This run uses the ASAP7 PDK with modified .lib files. The gates' delay, capacitance and power values were changed, so the results differ from those of the original ASAP7. The other PDK files (.lef, .gds, wire RC) are unchanged.

**src/rtl/deposito_rolhas.sv**
```systemverilog
// Cork magazine controller: tracks cork stock, requests refills, flags dispenser failure and underflow.
// Latency: all outputs are registered-state decodes; req follows a threshold crossing by one edge.
// Backpressure: req/ack handshake to the dispenser; ack only counts while req is high and the magazine is not full.
// Optional: define DEPOSITO_TIMEOUT_EN to build the refill timer and the FALHA (dispenser failure) state.
module deposito_rolhas #(
  parameter int CAP     = 15,
  parameter int LOW     = 5,
  parameter int W       = 4,
  parameter int TIMEOUT = 8
) (
  input  logic         clk,
  input  logic         reset,
  input  logic         ve,
  input  logic         ack,
  output logic         rolha,
  output logic         vazio,
  output logic         req,
  output logic         alarme,
  output logic         erro,
  output logic [W-1:0] cont
);

  localparam logic [1:0] IDLE   = 2'd0;
  localparam logic [1:0] REFILL = 2'd1;
  localparam logic [1:0] FALHA  = 2'd2;

  localparam logic [W-1:0] CAP_W = W'(CAP);
  localparam logic [W-1:0] LOW_W = W'(LOW);

  logic [1:0]   state;
  logic [1:0]   state_nxt;
  logic [W-1:0] cont_nxt;
  logic         inc;
  logic         dec;
  logic         full;
  logic         timeout_hit;

  assign full = (cont == CAP_W);
  assign inc  = ack & req & ~full;
  assign dec  = ve & (cont != '0);

`ifdef DEPOSITO_TIMEOUT_EN
  localparam int TW = $clog2(TIMEOUT + 1);
  localparam logic [TW-1:0] TLAST = TW'(TIMEOUT - 1);

  logic [TW-1:0] timer;

  assign timeout_hit = (timer == TLAST) && !ack;

  // Count ack-less REFILL cycles; zero everywhere else so each REFILL entry starts fresh
  always_ff @(posedge clk or negedge reset) begin
    if (!reset) begin
      timer <= '0;
    end else if (state == REFILL && !full && !timeout_hit && !ack) begin
      timer <= timer + 1'b1;
    end else begin
      timer <= '0;
    end
  end

  assign alarme = (state == FALHA);
`else
  // Without the timer REFILL simply waits for acks forever
  assign timeout_hit = 1'b0;
  assign alarme      = 1'b0;
`endif

  // Net count change: a simultaneous valid ack and ve cancel out
  always_comb begin
    cont_nxt = cont;
    if (inc && !dec) begin
      cont_nxt = cont + 1'b1;
    end else if (dec && !inc) begin
      cont_nxt = cont - 1'b1;
    end
  end

  // Refill state machine, decided on the registered count
  always_comb begin
    state_nxt = state;
    case (state)
      IDLE:    if (cont <= LOW_W) state_nxt = REFILL;
      REFILL: begin
        if (full) begin
          state_nxt = IDLE;
        end else if (timeout_hit) begin
          state_nxt = FALHA;
        end
      end
      FALHA:   if (ack) state_nxt = REFILL;
      default: state_nxt = IDLE;
    endcase
  end

  // State, count and sticky underflow registers
  always_ff @(posedge clk or negedge reset) begin
    if (!reset) begin
      state <= IDLE;
      cont  <= '0;
      erro  <= 1'b0;
    end else begin
      state <= state_nxt;
      cont  <= cont_nxt;
      if (ve && cont == '0) begin
        erro <= 1'b1;
      end
    end
  end

  assign req   = (state != IDLE);
  assign rolha = (cont != '0);
  assign vazio = (cont == '0);

endmodule

```
**config.mk**
```make
export PLATFORM = asap7
export DESIGN_NAME = deposito_rolhas
export DESIGN_NICKNAME = d
export VERILOG_FILES = /design/src/rtl/deposito_rolhas.sv
export SDC_FILE = /design/constraint.sdc
export NUM_CORES = 1
export LEC_CHECK = 0
export BC_NLDM_LIB_FILES = /design/modified/asap7sc7p5t_AO_RVT_FF_nldm_211120.lib /design/modified/asap7sc7p5t_INVBUF_RVT_FF_nldm_220122.lib /design/modified/asap7sc7p5t_OA_RVT_FF_nldm_211120.lib /design/modified/asap7sc7p5t_SIMPLE_RVT_FF_nldm_211120.lib /design/modified/asap7sc7p5t_SEQ_RVT_FF_nldm_220123.lib
export CORE_AREA = 1.5 1.5 5.6 5.8
export CORNER = BC
export DETAILED_ROUTE_END_ITERATION = 8
export DIE_AREA = 0 0 7.1 7.3
export DONT_BUFFER_PORTS = 1
export PLACE_DENSITY = 0.55
export SLEW_MARGIN = 20
export SYNTH_ARGS = -nofsm -noshare
export SYNTH_HDL_FRONTEND = slang
export SYNTH_SLANG_ARGS = --single-unit
```
**constraint.sdc**
```tcl
# times in ps, capacitances in fF
create_clock -name clk -period 160 [get_ports clk]
set_input_delay 24 -clock clk [delete_from_list [all_inputs] [get_ports clk]]
set_output_delay 24 -clock clk [all_outputs]
set_load 2 [all_outputs]
```
**asap7_excerpts/config.mk**
```make
# From asap7/config.mk (excerpt)
# The design's config.mk overrides what is set with ?=.
export DONT_USE_CELLS          = *x1p*_ASAP7* *xp*_ASAP7*
export DONT_USE_CELLS          += SDF* ICG*
export PLACE_DENSITY ?= 0.60
export MIN_ROUTING_LAYER       ?= M2
export MIN_CLK_ROUTING_LAYER   ?= M4
export MAX_ROUTING_LAYER       ?= M7
```
**asap7_excerpts/tech.lef**
```lef
# From asap7/lef/asap7_tech_1x_201209.lef (excerpt)
LAYER M2
  TYPE ROUTING ;
  DIRECTION HORIZONTAL ;
  WIDTH 0.018 ;
  PITCH 0.045 0.036 ;
END M2
LAYER M3
  TYPE ROUTING ;
  DIRECTION VERTICAL ;
  PITCH 0.036 ;
  WIDTH 0.018 ;
END M3
LAYER M4
  TYPE ROUTING ;
  DIRECTION HORIZONTAL ;
  PITCH 0.048 ;
  WIDTH 0.024 ;
END M4
LAYER M5
  TYPE ROUTING ;
  DIRECTION VERTICAL ;
  PITCH 0.048 ;
  WIDTH 0.024 ;
END M5
LAYER M6
  TYPE ROUTING ;
  DIRECTION HORIZONTAL ;
  PITCH 0.064 ;
  WIDTH 0.032 ;
END M6
LAYER M7
  TYPE ROUTING ;
  DIRECTION VERTICAL ;
  PITCH 0.064 ;
  WIDTH 0.032 ;
  TYPE ROUTING ;
  DIRECTION VERTICAL ;
END M7
# From asap7/lef/asap7sc7p5t_28_R_1x_220121a.lef (excerpt)
SITE asap7sc7p5t
  CLASS CORE ;
  SIZE 0.054 BY 0.270 ;
END asap7sc7p5t
```
**asap7_excerpts/setRC.tcl**
```tcl
# From asap7/setRC.tcl (excerpt)
# kohm/um and fF/um, for estimates until the routed wires are extracted.
set_layer_rc -layer M2 -resistance 4.62311E-02 -capacitance 1.84542E-01
set_layer_rc -layer M3 -resistance 3.63251E-02 -capacitance 1.53955E-01
set_layer_rc -layer M4 -resistance 2.03083E-02 -capacitance 1.89434E-01
set_layer_rc -layer M5 -resistance 1.93005E-02 -capacitance 1.71593E-01
set_layer_rc -layer M6 -resistance 1.18619E-02 -capacitance 1.76146E-01
set_layer_rc -layer M7 -resistance 1.25311E-02 -capacitance 1.47030E-01
set_wire_rc -signal -resistance 3.23151E-02 -capacitance 1.73323E-01
set_wire_rc -clock -resistance 5.13971E-02 -capacitance 1.44549E-01
```
**asap7_excerpts/modified/cells.lib**
```liberty
/* modified .lib: these are not the original PDK's values */
/* An excerpt, not the whole library; the values are the modified ones that the flow read. Cells:
   for some kinds of gate, the type with the most instances after synthesis. It also covers part of
   the worst setup path after layout. Some of that path's arcs have their delay table, with only the
   index points near the path's slews and loads. Where several tables fit an arc's edges, the
   slowest sets its delay; tables that set no delay on this path are left out. Further tables are
   examples, with their first few index points only. All files have the units and conditions of the
   first. Everything else is left out. */
/* /design/modified/asap7sc7p5t_AO_RVT_FF_nldm_211120.lib (modified) */
library (asap7sc7p5t_AO_RVT_FF_nldm_211120) {
  delay_model : table_lookup;
  capacitive_load_unit (1,ff);
  leakage_power_unit : "1pW";
  time_unit : "1ps";
  voltage_unit : "1V";
  nom_voltage : 0.77;
  lu_table_template (delay_template_7x7_x1) {
    variable_1 : input_net_transition;
    variable_2 : total_output_net_capacitance;
  }
  cell (AO21x1_ASAP7_75t_R) {
    area : 0.08748;
    leakage_power () {
      value : 63.9718;
    }
    pin (Y) {
      direction : output;
      function : "(A1 * A2) + (B)";
      timing () {
        related_pin : "A2";
        timing_sense : positive_unate;
        timing_type : combinational;
        cell_fall (delay_template_7x7_x1) {
          index_1 ("5, 10, 20");
          index_2 ("1.44, 2.88");
          values ( \
            "13.0236, 16.1562", \
            "14.1574, 17.28", \
            "16.3373, 19.4866" \
          );
        }
      }
      timing () {
        related_pin : "B";
        timing_sense : positive_unate;
        timing_type : combinational;
        when : "(!A1 * A2)";
        cell_rise (delay_template_7x7_x1) {
          index_1 ("5, 10");
          index_2 ("0.72, 1.44, 2.88");
          values ( \
            "8.58469, 10.3565, 13.6083", \
            "9.82039, 11.5689, 14.8309" \
          );
        }
      }
    }
    pin (A1) {
      direction : input;
      capacitance : 0.514607;
    }
    pin (A2) {
      direction : input;
      capacitance : 0.526364;
    }
    pin (B) {
      direction : input;
      capacitance : 0.526604;
    }
  }
}
/* /design/modified/asap7sc7p5t_INVBUF_RVT_FF_nldm_220122.lib (modified) */
library (asap7sc7p5t_INVBUF_RVT_FF_nldm_211120) {
  lu_table_template (delay_template_7x7_x1) {
    variable_1 : input_net_transition;
    variable_2 : total_output_net_capacitance;
  }
  power_lut_template (power_template_7x7_x1) {
    variable_1 : input_transition_time;
    variable_2 : total_output_net_capacitance;
  }
  cell (BUFx6f_ASAP7_75t_R) {
    area : 0.1458;
    leakage_power () {
      value : 151.339;
    }
    pin (Y) {
      direction : output;
      function : "A";
      timing () {
        related_pin : "A";
        timing_sense : positive_unate;
        timing_type : combinational;
        cell_rise (delay_template_7x7_x1) {
          index_1 ("5, 10, 20");
          index_2 ("2.88, 5.76");
          values ( \
            "9.61446, 11.0753", \
            "10.9695, 12.423", \
            "13.1497, 14.6201" \
          );
        }
      }
    }
    pin (A) {
      direction : input;
      capacitance : 1.13319;
    }
  }
  cell (INVx1_ASAP7_75t_R) {
    area : 0.04374;
    leakage_power () {
      value : 17.2866;
    }
    pin (Y) {
      direction : output;
      function : "!A";
      internal_power () {
        related_pin : "A";
        rise_power (power_template_7x7_x1) {
          index_1 ("5, 10, 20");
          index_2 ("0.72, 1.44");
          values ( \
            "0.201387, 0.20741", \
            "0.193901, 0.197526", \
            "0.196516, 0.197932" \
          );
        }
      }
    }
    pin (A) {
      direction : input;
      capacitance : 0.581159;
    }
  }
  cell (INVx5_ASAP7_75t_R) {
    area : 0.10206;
    pin (Y) {
      direction : output;
      function : "!A";
      timing () {
        related_pin : "A";
        timing_sense : negative_unate;
        timing_type : combinational;
        cell_fall (delay_template_7x7_x1) {
          index_1 ("10, 20");
          index_2 ("2.88, 5.76, 11.52");
          values ( \
            "5.98083, 8.02047, 11.2822", \
            "7.4549, 10.1922, 14.4008" \
          );
        }
      }
    }
    pin (A) {
      direction : input;
      capacitance : 2.74416;
    }
  }
}
/* /design/modified/asap7sc7p5t_OA_RVT_FF_nldm_211120.lib (modified) */
library (asap7sc7p5t_OA_RVT_FF_nldm_211120) {
  lu_table_template (delay_template_7x7_x1) {
    variable_1 : input_net_transition;
    variable_2 : total_output_net_capacitance;
  }
  cell (OA21x2_ASAP7_75t_R) {
    area : 0.10206;
    leakage_power () {
      value : 72.2197;
    }
    pin (Y) {
      direction : output;
      function : "(A1 * B) + (A2 * B)";
      timing () {
        related_pin : "A1";
        timing_sense : positive_unate;
        timing_type : combinational;
        cell_rise (delay_template_7x7_x1) {
          index_1 ("5, 10");
          index_2 ("1.44, 2.88");
          values ( \
            "19.2517, 22.3666", \
            "21.0506, 24.1662" \
          );
        }
      }
    }
    pin (A1) {
      direction : input;
      capacitance : 0.544154;
    }
    pin (A2) {
      direction : input;
      capacitance : 0.570671;
    }
    pin (B) {
      direction : input;
      capacitance : 0.559962;
    }
  }
}
/* /design/modified/asap7sc7p5t_SIMPLE_RVT_FF_nldm_211120.lib (modified) */
library (asap7sc7p5t_SIMPLE_RVT_FF_nldm_250407) {
  lu_table_template (delay_template_7x7) {
    variable_1 : input_net_transition;
    variable_2 : total_output_net_capacitance;
  }
  power_lut_template (power_template_7x7) {
    variable_1 : input_transition_time;
    variable_2 : total_output_net_capacitance;
  }
  cell (AND4x1_ASAP7_75t_R) {
    area : 0.10206;
    cell_leakage_power : 32.25;
    leakage_power () {
      value : 32.25;
    }
    pin (Y) {
      direction : output;
      function : "(A * B * C * D)";
      timing () {
        related_pin : "B";
        timing_sense : positive_unate;
        timing_type : combinational;
        cell_rise (delay_template_7x7) {
          index_1 ("20, 40");
          index_2 ("0.72, 1.44");
          values ( \
            "21.8238, 24.5307", \
            "24.74, 27.5248" \
          );
        }
      }
    }
    pin (A) {
      direction : input;
      capacitance : 0.532648;
    }
    pin (B) {
      direction : input;
      capacitance : 0.497226;
    }
    pin (C) {
      direction : input;
      capacitance : 0.49581;
    }
    pin (D) {
      direction : input;
      capacitance : 0.510345;
    }
  }
  cell (FAx1_ASAP7_75t_R) {
    area : 0.20412;
    cell_leakage_power : 114.89;
    leakage_power () {
      value : 114.89;
    }
    pin (CON) {
      direction : output;
      function : "(!A * !B) + (!A * !CI) + (!B * !CI)";
      timing () {
        related_pin : "CI";
        timing_sense : negative_unate;
        timing_type : combinational;
        when : "(!A * B)";
        cell_rise (delay_template_7x7) {
          index_1 ("5, 10");
          index_2 ("0.72, 1.44, 2.88");
          values ( \
            "14.8223, 19.0927, 27.421", \
            "16.3902, 20.6883, 29.0764" \
          );
        }
      }
    }
    pin (SN) {
      direction : output;
      function : "(A * B * !CI) + (A * !B * CI) + (!A * B * CI) + (!A * !B * !CI)";
    }
    pin (A) {
      direction : input;
      capacitance : 1.98198;
    }
    pin (B) {
      direction : input;
      capacitance : 2.17472;
    }
    pin (CI) {
      direction : input;
      capacitance : 1.60175;
    }
  }
  cell (NAND3x1_ASAP7_75t_R) {
    area : 0.16038;
    cell_leakage_power : 76.4141;
    leakage_power () {
      value : 76.4141;
    }
    pin (Y) {
      direction : output;
      function : "(!A) + (!B) + (!C)";
      timing () {
        related_pin : "A";
        timing_sense : negative_unate;
        timing_type : combinational;
        cell_rise (delay_template_7x7) {
          index_1 ("5, 10, 20");
          index_2 ("0.72, 1.44");
          values ( \
            "5.4898, 7.15079", \
            "6.72132, 8.34241", \
            "8.61776, 10.6775" \
          );
        }
      }
    }
    pin (A) {
      direction : input;
      capacitance : 1.32123;
    }
    pin (B) {
      direction : input;
      capacitance : 1.28522;
    }
    pin (C) {
      direction : input;
      capacitance : 1.24007;
    }
  }
  cell (NOR2x1_ASAP7_75t_R) {
    area : 0.08748;
    cell_leakage_power : 32.111;
    leakage_power () {
      value : 32.111;
    }
    pin (Y) {
      direction : output;
      function : "(!A * !B)";
      timing () {
        related_pin : "A";
        timing_sense : negative_unate;
        timing_type : combinational;
        cell_rise (delay_template_7x7) {
          index_1 ("5, 10, 20");
          index_2 ("0.72, 1.44");
          values ( \
            "4.66781, 5.96741", \
            "5.50625, 6.84733", \
            "6.58643, 8.18536" \
          );
        }
      }
    }
    pin (A) {
      direction : input;
      capacitance : 0.762608;
    }
    pin (B) {
      direction : input;
      capacitance : 0.772933;
    }
  }
  cell (OR4x1_ASAP7_75t_R) {
    area : 0.10206;
    cell_leakage_power : 53.9492;
    leakage_power () {
      value : 53.9492;
    }
    pin (Y) {
      direction : output;
      function : "(A) + (B) + (C) + (D)";
      timing () {
        related_pin : "A";
        timing_sense : positive_unate;
        timing_type : combinational;
        cell_rise (delay_template_7x7) {
          index_1 ("5, 10, 20");
          index_2 ("0.72, 1.44");
          values ( \
            "7.75321, 9.35404", \
            "8.86101, 10.4638", \
            "10.3881, 12.0228" \
          );
        }
      }
    }
    pin (A) {
      direction : input;
      capacitance : 0.499267;
    }
    pin (B) {
      direction : input;
      capacitance : 0.46637;
    }
    pin (C) {
      direction : input;
      capacitance : 0.465374;
    }
    pin (D) {
      direction : input;
      capacitance : 0.479137;
    }
  }
  cell (TIEHIx1_ASAP7_75t_R) {
    area : 0.04374;
    cell_leakage_power : 0.743768;
    leakage_power () {
      value : 0.743768;
    }
    pin (H) {
      direction : output;
      function : "1";
    }
  }
  cell (XNOR2x2_ASAP7_75t_R) {
    area : 0.16038;
    cell_leakage_power : 69.4643;
    leakage_power () {
      value : 69.4643;
    }
    pin (Y) {
      direction : output;
      function : "(A * B) + (!A * !B)";
      timing () {
        related_pin : "B";
        timing_sense : non_unate;
        timing_type : combinational;
        cell_rise (delay_template_7x7) {
          index_1 ("5, 10");
          index_2 ("1.44, 2.88, 5.76");
          values ( \
            "15.4131, 17.1407, 20.2278", \
            "16.5285, 18.2507, 21.3416" \
          );
        }
      }
      internal_power () {
        related_pin : "B";
        rise_power (power_template_7x7) {
          index_1 ("5, 10, 20");
          index_2 ("1.44, 2.88");
          values ( \
            "1.33251, 1.35354", \
            "1.31978, 1.33955", \
            "1.31206, 1.33223" \
          );
        }
      }
    }
    pin (A) {
      direction : input;
      capacitance : 0.984838;
    }
    pin (B) {
      direction : input;
      capacitance : 0.923049;
    }
  }
}
/* /design/modified/asap7sc7p5t_SEQ_RVT_FF_nldm_220123.lib (modified) */
library (asap7sc7p5t_SEQ_RVT_FF_nldm_220123) {
  lu_table_template (delay_template_7x7) {
    variable_1 : input_net_transition;
    variable_2 : total_output_net_capacitance;
  }
  power_lut_template (passive_power_template_7x1) {
    variable_1 : input_transition_time;
  }
  cell (DFFASRHQNx1_ASAP7_75t_R) {
    area : 0.37908;
    leakage_power () {
      value : 91.5221;
    }
    pin (QN) {
      direction : output;
      function : "IQN";
      timing () {
        related_pin : "CLK";
        timing_sense : non_unate;
        timing_type : rising_edge;
        cell_rise (delay_template_7x7) {
          index_1 ("5, 10");
          index_2 ("1.44, 2.88, 5.76");
          values ( \
            "27.1188, 31.0246, 37.5089", \
            "28.1407, 32.0484, 38.5313" \
          );
        }
      }
    }
    pin (CLK) {
      direction : input;
      capacitance : 0.39749;
      internal_power () {
        when : "(!D * !RESETN * !SETN * !QN)";
        rise_power (passive_power_template_7x1) {
          index_1 ("5, 10, 20");
          values ( \
            "0.277635, 0.273618, 0.269727" \
          );
        }
      }
    }
    pin (D) {
      direction : input;
      capacitance : 0.492509;
    }
    pin (RESETN) {
      direction : input;
      capacitance : 0.634298;
    }
    pin (SETN) {
      direction : input;
      capacitance : 0.919923;
    }
    ff (IQN,IQNN) {
      clear : "!SETN";
      clocked_on : "CLK";
      next_state : "!D";
      preset : "!RESETN";
    }
  }
}
```
# results with the modified .lib
Cells and area after synthesis, for the excerpt's cell types
Cells by type: INVx1 (count 8, area 0.350 um^2); DFFASRHQNx1 (count 6, area 2.274 um^2); AO21x1 (count 4, area 0.350 um^2); XNOR2x2 (count 3, area 0.481 um^2); AND4x1 (count 3, area 0.306 um^2); OA21x2 (count 3, area 0.306 um^2); OR4x1 (count 2, area 0.204 um^2); FAx1 (count 1, area 0.204 um^2); NAND3x1 (count 1, area 0.160 um^2); BUFx6f (count 1, area 0.146 um^2); NOR2x1 (count 1, area 0.087 um^2); TIEHIx1 (count 1, area 0.044 um^2); other types (6) (count 6, area 0.496 um^2); total (count 40, area 5.409 um^2).

Worst setup path after layout, arc by arc
With extracted wires. A load is pins plus wire; the timer also models wire resistance, so a delay can differ from the table's value at that load.

Path kind: register to register. Launch clock arrival: 21.4 ps.

Arc by arc: DFFASRHQNx1 (arc CLK to QN, transitions rise to rise, input wire delay 0.0 ps, slew at the input 7.1 ps, fanout 5, output load 3.04 fF, arc delay 31.7 ps); AND4x2 (arc C to Y, transitions rise to rise, input wire delay 0.2 ps, slew at the input 19.2 ps, fanout 2, output load 3.77 fF, arc delay 30.8 ps); INVx5 (arc A to Y, transitions rise to fall, input wire delay 0.6 ps, slew at the input 18.8 ps, fanout 2, output load 1.28 fF, arc delay 5.8 ps); AO21x1 (arc A2 to Y, transitions fall to fall, input wire delay 0.1 ps, slew at the input 6.4 ps, fanout 1, output load 1.64 fF, arc delay 13.7 ps); FAx1 (arc CI to CON, transitions fall to rise, input wire delay 0.1 ps, slew at the input 9.7 ps, fanout 2, output load 1.18 fF, arc delay 19.0 ps); AND4x1 (arc B to Y, transitions rise to rise, input wire delay 0.0 ps, slew at the input 32.5 ps, fanout 1, output load 0.56 fF, arc delay 23.0 ps); AO21x1 (arc B to Y, transitions rise to rise, input wire delay 0.0 ps, slew at the input 9.0 ps, fanout 1, output load 0.99 fF, arc delay 10.2 ps); XNOR2x2 (arc B to Y, transitions rise to rise, input wire delay 0.0 ps, slew at the input 7.6 ps, fanout 1, output load 0.53 fF, arc delay 14.9 ps).

Arrival: 171.7 ps. Required time: 172.8 ps. Slack: 1.1 ps.

# results with the modified .lib
==> results.sh <==
export IMPL_status="finished, final reports clean"
export IMPL_initial_core_util=0.3298
export IMPL_period_minus_slack_ps=158.9
export IMPL_syn_cell_area_um2=5.409
export IMPL_worst_slack_ps=1.061
export IMPL_setup_tns_ps=0
export IMPL_yosys_area_share_xor_xnor=0.08895
export IMPL_synthCells=40
export IMPL_final_setup_viol_count=0
export IMPL_io_pins=13
export IMPL_htreeDepth=1
export IMPL_initialDrtViolationCount=2
export IMPL_p_leak_nw=2.660
export IMPL_place_congestion=0.4788
export IMPL_yosysTopAreaCellShare=0.4205
export IMPL_die_h_um=7.300
export IMPL_cts_tree="built"
export IMPL_track_usage=0.02779
export IMPL_syn_mean_instance_area_um2=0.1352
export IMPL_worstReg2RegStart="cont[2]"
export IMPL_via_per_inst=4.266
export IMPL_syn_to_final_growth_pct=49.60
export IMPL_finalPower_w=0.0003920
export IMPL_ys_seq_area_frac=0.4205
export IMPL_ys_top_cells_by_area="DFFASRHQNx1 42%, XNOR2x2 8.9%, AO21x1 6.5%"
export IMPL_layout_nets=71
export IMPL_post_dp_cell_area_um2=7.348
export IMPL_dieArea_um2=51.83
export IMPL_dieWidth_um=7.100
export IMPL_place_ws_ps=-1.172
export IMPL_num_rows=15
export IMPL_powerDensity_mw_per_mm2=48440
export IMPL_yosysTopAreaCell="DFFASRHQNx1"
export IMPL_finalCritPeriodShare=0.9934
export IMPL_routed_wirelength_um=103
export IMPL_drive_above_1_share=0.4688
export IMPL_grt_pass1_vias=372
export IMPL_max_cap_viol_count=0
export IMPL_coreArea_um2=16.40
export IMPL_final_area_um2=8.092
export IMPL_hp_class="primary input to async pin"
export IMPL_cts_sinks=6
export IMPL_port_buffers=0
export IMPL_yosys_register_bits=6
export IMPL_reg2reg_slack_ps=1
export IMPL_fin_cells=94
export IMPL_drc=0
export IMPL_synth_compound_area_frac=0.1429
export IMPL_r2r_end="cont[2]"
export IMPL_required_ps=173
export IMPL_clockBufferDepth=2
export IMPL_ys_types=18
export IMPL_cts_clk_slew_worst_paths_ps=7
export IMPL_finClkSkew_ps=0.8256
export IMPL_multi_input_area_um2=2.406
export IMPL_vias=401
export IMPL_antenna_cells=0
export IMPL_hold_viol=0
export IMPL_overflow=0
export IMPL_insertion_delay_ps=21
export IMPL_nFillCells=104
export IMPL_synth_warning_count=1
export IMPL_ir_drop_mv=9.328
export IMPL_slew_violations=0
export IMPL_critical_path_class="flop to flop"
export IMPL_wl_per_cell_um=1.096
export IMPL_worstMarginPinSlew_ps=32.48
export IMPL_wl_m4_um=15
export IMPL_clock_root_buffer="BUFx2"
export IMPL_grt_max_degree=7
export IMPL_slew_headroom=0.8985
export IMPL_synth_adder_area_share=0.03774
export IMPL_synth_comb_area_leader="simple AND/OR/NAND/NOR gates"
export IMPL_fmax_ghz=6.292
export IMPL_grt_pass1_wl_um=171
export IMPL_wl_m2_um=42
export IMPL_start_kind="flop"
export IMPL_path_max_fanout=5
export IMPL_dp_cells=85
export IMPL_arrival_ps=172
export IMPL_cp_end_kind="flop"
export IMPL_rsz0062_at_grt="yes"
export IMPL_ff_latch_area_um2=2.274
export IMPL_synth_simple_area_share=0.1725
export IMPL_dp_hpwl_um=84.20
export IMPL_reg2reg_depth=7
export IMPL_wl_m3_um=39
export IMPL_cts_buffers=3
export IMPL_antenna_left=0
export IMPL_first_pass_iters=2
==> stage by stage <==
stage            util  hold WS [ps]
2_1_floorplan       -         12.67
3_5_place_dp   0.4480         12.84
5_1_grt        0.4933         1.889
3_3_place_gp   0.4480         12.83
6_report       0.4933         2.334
4_1_cts        0.4827         2.246
==> what timing repair did <==
action,CTS,global route
pin swaps,1,1
setup buffers,3,2
gates resized for setup,1,0
hold buffers,1,0
setup endpoints to repair,1,2
hold endpoints to repair,6,0
==> sequential cells by signal, summed over array words and instances, names as in the netlist <==
register  count
cont          4
erro          1
state         1
==> routing by layer <==
layer / vias up / global-route usage / part of all wire
M7: - / 0 / 0
M3: 24 / 0.03783 / 0.38
M4: 6 / 0.01784 / 0.15
M1: 165 / - / -
M2: 206 / 0.06148 / 0.41
M6: 0 / 0 / 0
M5: 0 / 0.02290 / 0.049
==> cells in the mapped netlist (all sizes together) <==
cell,instances
FA,1
TIEHI,1
OR2,1
NOR2,1
NAND3,1
DFFASRHQN,6
BUF,2
XNOR2,3
INV,9
OAI21,1
AND4,3
NAND2,1
AO21,4
OR4,2
TIELO,1
OA21,3
==> cell type report <==
class	instances	share of cell area
clock buffers	3	0.02703
inverters	9	0.05586
multi-input cells	21	0.2973
flip-flops and latches	6	0.2811
well taps	30	0.1081
tie cells	7	0.03784
repair buffers	18	0.1928
==> worst max path at each step <==
| stage | slack [ps] | start | to |
|---|---|---|---|
| global route | -4 | cont[2] | cont[2] |
| CTS | 0.5 | cont[2] | cont[2] |
| finish | 1 | cont[2] | cont[2] |
| global placement | -2 | cont[1] | cont[2] |
| detailed placement | -1 | cont[1] | cont[2] |
| floorplan | -6 | cont[2] | cont[2] |
==> cell families (layout without fill, tap and decap cells) <==
| group | count (synthesis) | count (layout) |
|---|---|---|
| XOR/XNOR | 3 | 3 |
| AO/OA/AOI/OAI | 8 | 8 |
| buffers and inverters | 11 | 30 |
| flip-flops | 6 | 6 |
| adder cells (fa/ha/maj) | 1 | 1 |
| AND/OR/NAND/NOR | 9 | 9 |
| other | 2 | 7 |
==> critical path, cell delays in order (launching register included) <==
cell         delay [ps]
DFFASRHQNx1          32
AND4x2               31
INVx5                 6
AO21x1               14
FAx1                 19
AND4x1               23
AO21x1               10
XNOR2x2              15
==> power by group <==
part           internal [W]  switching [W]  total [W]
Combinational      0.000151       0.000104   0.000255
Clock             0.0000206      0.0000166  0.0000372
Sequential        0.0000805      0.0000192  0.0000997
Total              0.000252       0.000140   0.000392
==> placed cells by master, fill, tap and decap left out, drive strengths merged <==
cell type	synthesis	final
INV	9	9
OA21	3	3
OR2	1	1
OAI21	1	1
FA	1	1
OR4	2	2
BUF	2	21
XNOR2	3	3
AND4	3	3
AO21	4	4
NAND3	1	1
TIEHI	1	6
NOR2	1	1
DFFASRHQN	6	6
NAND2	1	1
TIELO	1	1
No activity file was read; power rests on OpenSTA's default activity.
